==> src/rtl/hazard_pkg.sv <==
// Shared types and constants for the pipeline hazard controller and its
// forwarding-select sub-block.
package hazard_pkg;
  localparam int REG_ADDR_W = 5;

  localparam logic [1:0] FWD_REGFILE = 2'b00;
  localparam logic [1:0] FWD_WB      = 2'b01;
  localparam logic [1:0] FWD_MEM     = 2'b10;

  typedef enum logic [1:0] {
    RUN        = 2'd0,
    LOAD_STALL = 2'd1,
    FLUSH      = 2'd2
  } hazard_state_t;
endpackage

==> src/rtl/forwarding_select.sv <==
// Operand bypass select for one execute-stage source register.
// MEM-stage results win over WB-stage results; x0 is never bypassed.
module forwarding_select
  import hazard_pkg::*;
(
  input  logic [REG_ADDR_W-1:0] exRs,
  input  logic [REG_ADDR_W-1:0] memRd,
  input  logic                  memRegisterWriteEnable,
  input  logic [REG_ADDR_W-1:0] wbRd,
  input  logic                  wbRegisterWriteEnable,
  output logic [1:0]            sel
);
  always_comb begin
    sel = FWD_REGFILE;
    if (memRegisterWriteEnable && memRd != '0 && memRd == exRs)
      sel = FWD_MEM;
    else if (wbRegisterWriteEnable && wbRd != '0 && wbRd == exRs)
      sel = FWD_WB;
  end
endmodule

==> src/rtl/pipeline_hazard_controller.sv <==
// Load-use stall / branch flush sequencer and ALU operand forwarding.
// Optional HAZARD_PERF_COUNTERS_EN adds saturating stall/flush counters.
module pipeline_hazard_controller
  import hazard_pkg::*;
#(
  parameter int LOAD_USE_STALLS = 1,
  parameter int FLUSH_EXTRA     = 0
) (
  input  logic                  clock,
  input  logic                  resetN,
  input  logic [REG_ADDR_W-1:0] idRs1,
  input  logic [REG_ADDR_W-1:0] idRs2,
  input  logic                  idUsesRs1,
  input  logic                  idUsesRs2,
  input  logic [REG_ADDR_W-1:0] exRd,
  input  logic [REG_ADDR_W-1:0] exRs1,
  input  logic [REG_ADDR_W-1:0] exRs2,
  input  logic                  exMemoryReadEnable,
  input  logic                  exBranchTaken,
  input  logic [REG_ADDR_W-1:0] memRd,
  input  logic                  memRegisterWriteEnable,
  input  logic [REG_ADDR_W-1:0] wbRd,
  input  logic                  wbRegisterWriteEnable,
  output logic                  pcStall,
  output logic                  ifIdStall,
  output logic                  ifIdFlush,
  output logic                  idExBubble,
  output logic [1:0]            forwardA,
  output logic [1:0]            forwardB,
  output logic [1:0]            hazardState,
  output logic [31:0]           stallCycleCount,
  output logic [31:0]           flushCount
);
  if (LOAD_USE_STALLS < 1 || LOAD_USE_STALLS > 7) begin : g_bad_lus
    $error("LOAD_USE_STALLS must be in 1..7");
  end
  if (FLUSH_EXTRA < 0 || FLUSH_EXTRA > 7) begin : g_bad_fe
    $error("FLUSH_EXTRA must be in 0..7");
  end

  // First stall/flush cycle is issued from RUN, so the counter covers the rest.
  localparam logic [2:0] LU_RELOAD = 3'((LOAD_USE_STALLS > 1) ? LOAD_USE_STALLS - 2 : 0);
  localparam logic [2:0] FE_RELOAD = 3'((FLUSH_EXTRA > 0) ? FLUSH_EXTRA - 1 : 0);

  hazard_state_t state;
  logic [2:0]    cnt;
  logic          loadUse;
  logic [1:0]    selA, selB;

  assign loadUse = exMemoryReadEnable && exRd != '0 &&
                   ((idUsesRs1 && idRs1 == exRd) || (idUsesRs2 && idRs2 == exRd));

  always_comb begin
    pcStall    = 1'b0;
    ifIdStall  = 1'b0;
    ifIdFlush  = 1'b0;
    idExBubble = 1'b0;
    if (resetN) begin
      case (state)
        RUN: begin
          if (exBranchTaken) begin
            ifIdFlush  = 1'b1;
            idExBubble = 1'b1;
          end else if (loadUse) begin
            pcStall    = 1'b1;
            ifIdStall  = 1'b1;
            idExBubble = 1'b1;
          end
        end
        LOAD_STALL: begin
          pcStall    = 1'b1;
          ifIdStall  = 1'b1;
          idExBubble = 1'b1;
        end
        FLUSH: begin
          ifIdFlush  = 1'b1;
          idExBubble = 1'b1;
        end
        default: ;
      endcase
    end
  end

  always_ff @(posedge clock or negedge resetN) begin
    if (!resetN) begin
      state <= RUN;
      cnt   <= '0;
    end else begin
      case (state)
        RUN: begin
          if (exBranchTaken) begin
            if (FLUSH_EXTRA > 0) begin
              state <= FLUSH;
              cnt   <= FE_RELOAD;
            end
          end else if (loadUse && LOAD_USE_STALLS > 1) begin
            state <= LOAD_STALL;
            cnt   <= LU_RELOAD;
          end
        end
        LOAD_STALL, FLUSH: begin
          if (cnt == '0) state <= RUN;
          else           cnt   <= cnt - 3'd1;
        end
        default: begin
          state <= RUN;
          cnt   <= '0;
        end
      endcase
    end
  end

  assign hazardState = state;

  forwarding_select u_fwd_a (
    .exRs                  (exRs1),
    .memRd                 (memRd),
    .memRegisterWriteEnable(memRegisterWriteEnable),
    .wbRd                  (wbRd),
    .wbRegisterWriteEnable (wbRegisterWriteEnable),
    .sel                   (selA)
  );

  forwarding_select u_fwd_b (
    .exRs                  (exRs2),
    .memRd                 (memRd),
    .memRegisterWriteEnable(memRegisterWriteEnable),
    .wbRd                  (wbRd),
    .wbRegisterWriteEnable (wbRegisterWriteEnable),
    .sel                   (selB)
  );

  assign forwardA = resetN ? selA : FWD_REGFILE;
  assign forwardB = resetN ? selB : FWD_REGFILE;

`ifdef HAZARD_PERF_COUNTERS_EN
  always_ff @(posedge clock or negedge resetN) begin
    if (!resetN) begin
      stallCycleCount <= '0;
      flushCount      <= '0;
    end else begin
      if (pcStall && stallCycleCount != '1)
        stallCycleCount <= stallCycleCount + 32'd1;
      if (state == RUN && exBranchTaken && flushCount != '1)
        flushCount <= flushCount + 32'd1;
    end
  end
`else
  assign stallCycleCount = '0;
  assign flushCount      = '0;
`endif
endmodule
==> config.mk <==
export PLATFORM = asap7
export DESIGN_NAME = pipeline_hazard_controller
export DESIGN_NICKNAME = d
export VERILOG_FILES = /design/src/rtl/hazard_pkg.sv /design/src/rtl/forwarding_select.sv /design/src/rtl/pipeline_hazard_controller.sv
export SDC_FILE = /design/constraint.sdc
export NUM_CORES = 1
export LEC_CHECK = 0
export BUFFER_PORTS_ARGS = -buffer_cell BUFx2_ASAP7_75t_R
export CORE_MARGIN = 0.75
export CORE_UTILIZATION = 38
export CORNER = TC
export DETAILED_ROUTE_END_ITERATION = 8
export PLACE_DENSITY = 0.92
export SLEW_MARGIN = 30
export SYNTH_ARGS = -nofsm -noshare
export SYNTH_HDL_FRONTEND = slang
export SYNTH_HIERARCHICAL = 1
export SYNTH_MINIMUM_KEEP_SIZE = 0
export SYNTH_SLANG_ARGS = --single-unit
==> constraint.sdc <==
# times in ps, capacitances in fF
create_clock -name clock -period 216 [get_ports clock]
set_clock_uncertainty 5 [all_clocks]
set_input_delay 21.6 -clock clock [delete_from_list [all_inputs] [get_ports clock]]
set_output_delay 21.6 -clock clock [all_outputs]
set_load 5 [all_outputs]
==> impl_results.md, run 1 <==
* Status: finished clean
* Critical path peak fanout at 4
* DP HPWL at 267.6 um
* Iter 0 DRT Violations at 3
* Seq/Total Area, Yosys at 0%
* TritonRoute pass-1 iters at 2
* Die Ht at 7.418 um
* Vias per cell at 4.462
* Layout Nets at 228
* DRC viols at 0
* Tot GR Track Use at 5.507%
* Commonest non-fill, non-tap cell in the layout: TIELOx1
* Final Max Tran Viols at 0
* Total global routing overflow at 0
* Initial core utilization at 39.89%
* Synth cell types at 18
* Cts hold-fix bufs at 0
* Core area at 33.37 um2
* Worst vdd ir at 2.227 mV
* Final Hold Fails at 0
* Clkbuf count at 0
* Vias in the first global route at 1191
* P per Cell Area at 5599 mW/mm2
* Kind of critical path: in -> out
* Minimum hold slack at 95.98 ps
* Routability congestion estimate at 0.4688
* RSZ-0062 raised after global routing: yes
* Inserted Diodes at 0
* Drt wl/cell at 1.164 um
* Critical Path Sink Type: output port
* M2 Wirelength at 76 um
* Share of cells above drive strength 1 at 46.45%
* Cells after Synth at 134
* Setup ws final at 3.982 ps
* Die Area at 55.03 um2
* Most frequent cells in the layout: 66 x TIELOx1, 43 x BUFx2, 20 x XNOR2x2
* Post-Syn Area at 13.31 um2
* Fmax at 4.717 GHz
* HP Class: in -> out
* Final Critical Period at 212.0 ps
* Register area at 0 um2
* Mapped Avg Cell Area at 0.09934 um2
* Critical path arrival at 185 ps
* Pre-CTS WS at -7.442 ps
* Critical Path RT at 189 ps
* FF+latch count at 0
* Num ports at 117
* Post-DRT Antenna Nets at 0
* Leak Pwr at 11.37 nW
* Area of the multi-input gates at 8.252 um2
* Setup crit start kind: primary input
* Largest net degree at the start of global routing at 7
* Syn. warnings at 34
* Global-route wire length before repair at 413 um
* Cell row count at 21
* Fillers at 205
* Share of the clock period used by the worst path at 98.16%
* Die width at 7.418 um
* Post-Route WL at 262 um
* IO buf count at 50
* Max Cap Viol at 0
* P&R area growth vs syn at 23.54%
* Final setup fails at 0
* Worst slew margin at 91.25%
* Worst-Margin Slew at 27.99 ps
* WL M3 at 102 um
* Routed vias at 1004
* Routed M4 length at 34 um
## cell type report
| class | instances | area share, % |
|---|---|---|
| Multi-Input combinational cell | 63 | 50.18 |
| Timing Repair Buffer | 51 | 24.02 |
| Tie cell | 66 | 17.55 |
| Tap cell | 42 | 7.447 |
| Inverter | 3 | 0.7979 |
## per-layer routing
layer | part of all wire [%] | vias to the layer above | GRT usage, %
M1 | - | 394 | -
M2 | 29 | 419 | 9.665
M3 | 39 | 124 | 10.60
M4 | 13 | 67 | 1.984
M5 | 18 | 0 | 5.081
M6 | 0 | 0 | 0
M7 | 0 | - | 0
## power breakdown
part           internal [W]   total, W  switching [W]
logic             0.0000332  0.0000921      0.0000588
clock network             0          0              0
registers                 0          0              0
## cell families after synthesis
logic type	after synthesis	share of synthesized area [%]
xor+xnor	26	31.98
buf+inv	70	37.68
compound gates	6	4.162
other cells	1	0.3286
simple gates	31	25.85
## stage by stage
step	util, %	area [um2]	instances	power, W	setup TNS, ps
floorplan	-	16.15	199	0.00008811	0
global placement	48.62	16.23	225	0.00009030	-11.86
detailed placement	48.62	16.23	225	0.00009093	-13.79
CTS	49.10	16.39	225	0.00009120	0
global route	49.28	16.45	225	0.00009571	-0.9839
finish	49.28	16.45	225	0.00009208	0
## Yosys cell counts
| master | n | share of area (%) |
|---|---|---|
| BUFx2 | 67 | 37 |
| XNOR2x2 | 20 | 24 |
| AND2x2 | 8 | 5.3 |
| XNOR2x1 | 6 | 7.9 |
| AO21x1 | 5 | 3.3 |
| NAND2x1 | 4 | 2.6 |
| OR4x1 | 4 | 3.1 |
| AND3x1 | 3 | 2.0 |
| INVx1 | 3 | 0.99 |
| AND4x1 | 2 | 1.5 |
| AND5x1 | 2 | 1.8 |
| AND5x2 | 2 | 4.4 |
| NOR2x1 | 2 | 1.3 |
| NOR2x2 | 2 | 2.2 |
| AND3x2 | 1 | 0.77 |
| AO32x1 | 1 | 0.88 |
| OR5x2 | 1 | 0.99 |
| TIELOx1 | 1 | 0.33 |
## what timing repair did
item	CTS	global route
resized for setup	7	4
endpoints found under the setup margin	2	6
gates cloned	0	0
setup buffers	0	0
pin swaps	2	0
## critical path, cell delays in order
cell and delay [ps]:
BUFx3 19, OR4x1 39, AO21x1 23, AND5x2 32, NOR2x2 10, AND2x2 21
BUFx6f 18
## worst paths after layout
kind	from	to	slack, ps	cells past startpoint
hold / removal	resetN	forwardA[0]	96	3
setup / recovery	memRd[0]	forwardA[0]	4	7
Note: power is estimated with default switching activity, not from simulation.
==> run 2: changes to the inputs <==
Clock period 216 ps to 214 ps, I/O delays scaled along.
==> run 2 against run 1 <==
  * First-iteration DRC count rose to 2.7 times the previous value
  * Utilization rose by 1.9 points
  * Highest routed layer unchanged
  * Sequential share of layout area did not move
  * Largest power group unchanged
==> impl_results.md, run 2 (synthesis gave the netlist of run 1 again) <==
* Drt wl/cell at 1.236 um
* IO buf count at 50
* Routed vias at 1021
* Setup bufs post-CTS at 0
* Routability congestion estimate at 0.4688
* Core area at 33.37 um2
* Num ports at 117
* TritonRoute pass-1 iters at 2
* Most frequent cells in the layout: 66 x TIELOx1, 31 x BUFx2, 20 x XNOR2x2
* Critical path arrival at 183 ps
* Register area at 0 um2
* Commonest non-fill, non-tap cell in the layout: TIELOx1
* Initial core utilization at 39.89%
* Slowest stage delay, CP at 34 ps
* Critical Path RT at 188 ps
* Crit-path slowest cell: AND3x2
* Inserted Diodes at 0
* Kind of critical path: in -> out
* P&R area growth vs syn at 28.36%
* Post-DRT Antenna Nets at 0
* Status: finished clean
* Final setup fails at 0
* Cts hold-fix bufs at 0
* Clkbuf count at 0
* Minimum hold slack at 94.90 ps
* Setup crit start kind: primary input
* Fillers at 184
* Worst vdd ir at 2.344 mV
* Worst-Margin Slew at 27.43 ps
* Final Hold Fails at 0
* HP Class: in -> out
* Share of the clock period used by the worst path at 98.02%
* Placed Area at 16.23 um2
* DRC viols at 0
* Finished Cell Area at 17.09 um2
* P per Cell Area at 5613 mW/mm2
* Critical path cell sequence: BUFx3, XNOR2x2, AND4x1, AO32x1, AND3x2, BUFx6f
* Die Area at 55.03 um2
* FF+latch count at 0
* Fmax at 4.767 GHz
* Vias in the first global route at 1187
* Critical Path Sink Type: output port
* Total global routing overflow at 0
* Worst slew margin at 91.43%
* Leak Pwr at 12.86 nW
* Critical path peak fanout at 3
* Area of the multi-input gates at 8.369 um2
* Layout Nets at 228
* Cell row count at 21
* Share of cells above drive strength 1 at 46.45%
* Global-route wire length before repair at 418 um
* Final Critical Period at 209.8 ps
* Die Ht at 7.418 um
* Vias per cell at 4.538
* Tot GR Track Use at 5.533%
* Max Cap Viol at 0
* Setup TNS Final at 0 ps
* Post-Route WL at 278 um
* Largest net degree at the start of global routing at 7
* Iter 0 DRT Violations at 8
* Die width at 7.418 um
* Final Max Tran Viols at 0
==> run 2: cell types whose count changed in the layout (fill, tap and decap cells not counted) <==
| cell | delta |
|---|---|
| AND2x4 | +2 |
| BUFx2 | -12 |
| BUFx4f | +2 |
| BUFx3 | +5 |
| BUFx6f | +5 |
| AND2x2 | -2 |
==> run 2: routing by layer <==
layer / track usage, % / wire, um
M2: 9.599 / 84
M3: 10.20 / 106
M4: 2.425 / 35
M5: 5.389 / 51
M6: 0 / 0
M7: 0 / 0
==> run 2: per-stage QoR <==
| step | total power (W) | cells | setup slack, ps | utilization (%) |
|---|---|---|---|---|
| after floorplan | 0.00008893 | 199 | 10.01 | - |
| after global routing | 0.00009951 | 225 | -0.9398 | 51.20 |
| after CTS | 0.00009215 | 225 | 0.5807 | 49.24 |
| after global placement | 0.00009114 | 225 | -7.826 | 48.62 |
| after detailed placement | 0.00009169 | 225 | -9.275 | 48.62 |
| final | 0.00009592 | 225 | 4.242 | 51.20 |
==> run 2: critical path, delay by kind of cell <==
kind                      cells  cell delay (ps)
AOI/OAI and AO/OA             1               28
xor gates and xnor gates      1               29
buffers and inverters         2               38
and+or+nand+nor               2               65
==> run 2: worst paths after layout <==
kind                  slack (ps)     endpoint    start  cells past startpoint
worst max-delay path           4      pcStall  exRd[3]                      6
worst min-delay path          95  forwardA[0]   resetN                      3
==> run 2: layout make-up <==
type / count / share of cell area, %
Inverter: 3 / 0.7679
Multi-Input combinational cell: 63 / 48.98
Tap cell: 42 / 7.167
Tie cell: 66 / 16.89
Timing Repair Buffer: 51 / 26.19
==> run 2: what timing repair did <==
item | in CTS | in global routing
resized for setup | 10 | 27
pin swaps | 3 | 14
endpoints found under the setup margin | 5 | 6
==> run 2: report_power, final <==
group / internal [W] / leakage [nW] / total [W] / switching (W)
clock: 0 / 0 / 0 / 0
sequential: 0 / 0 / 0 / 0
combinational: 0.0000361 / 12.9 / 0.0000959 / 0.0000598
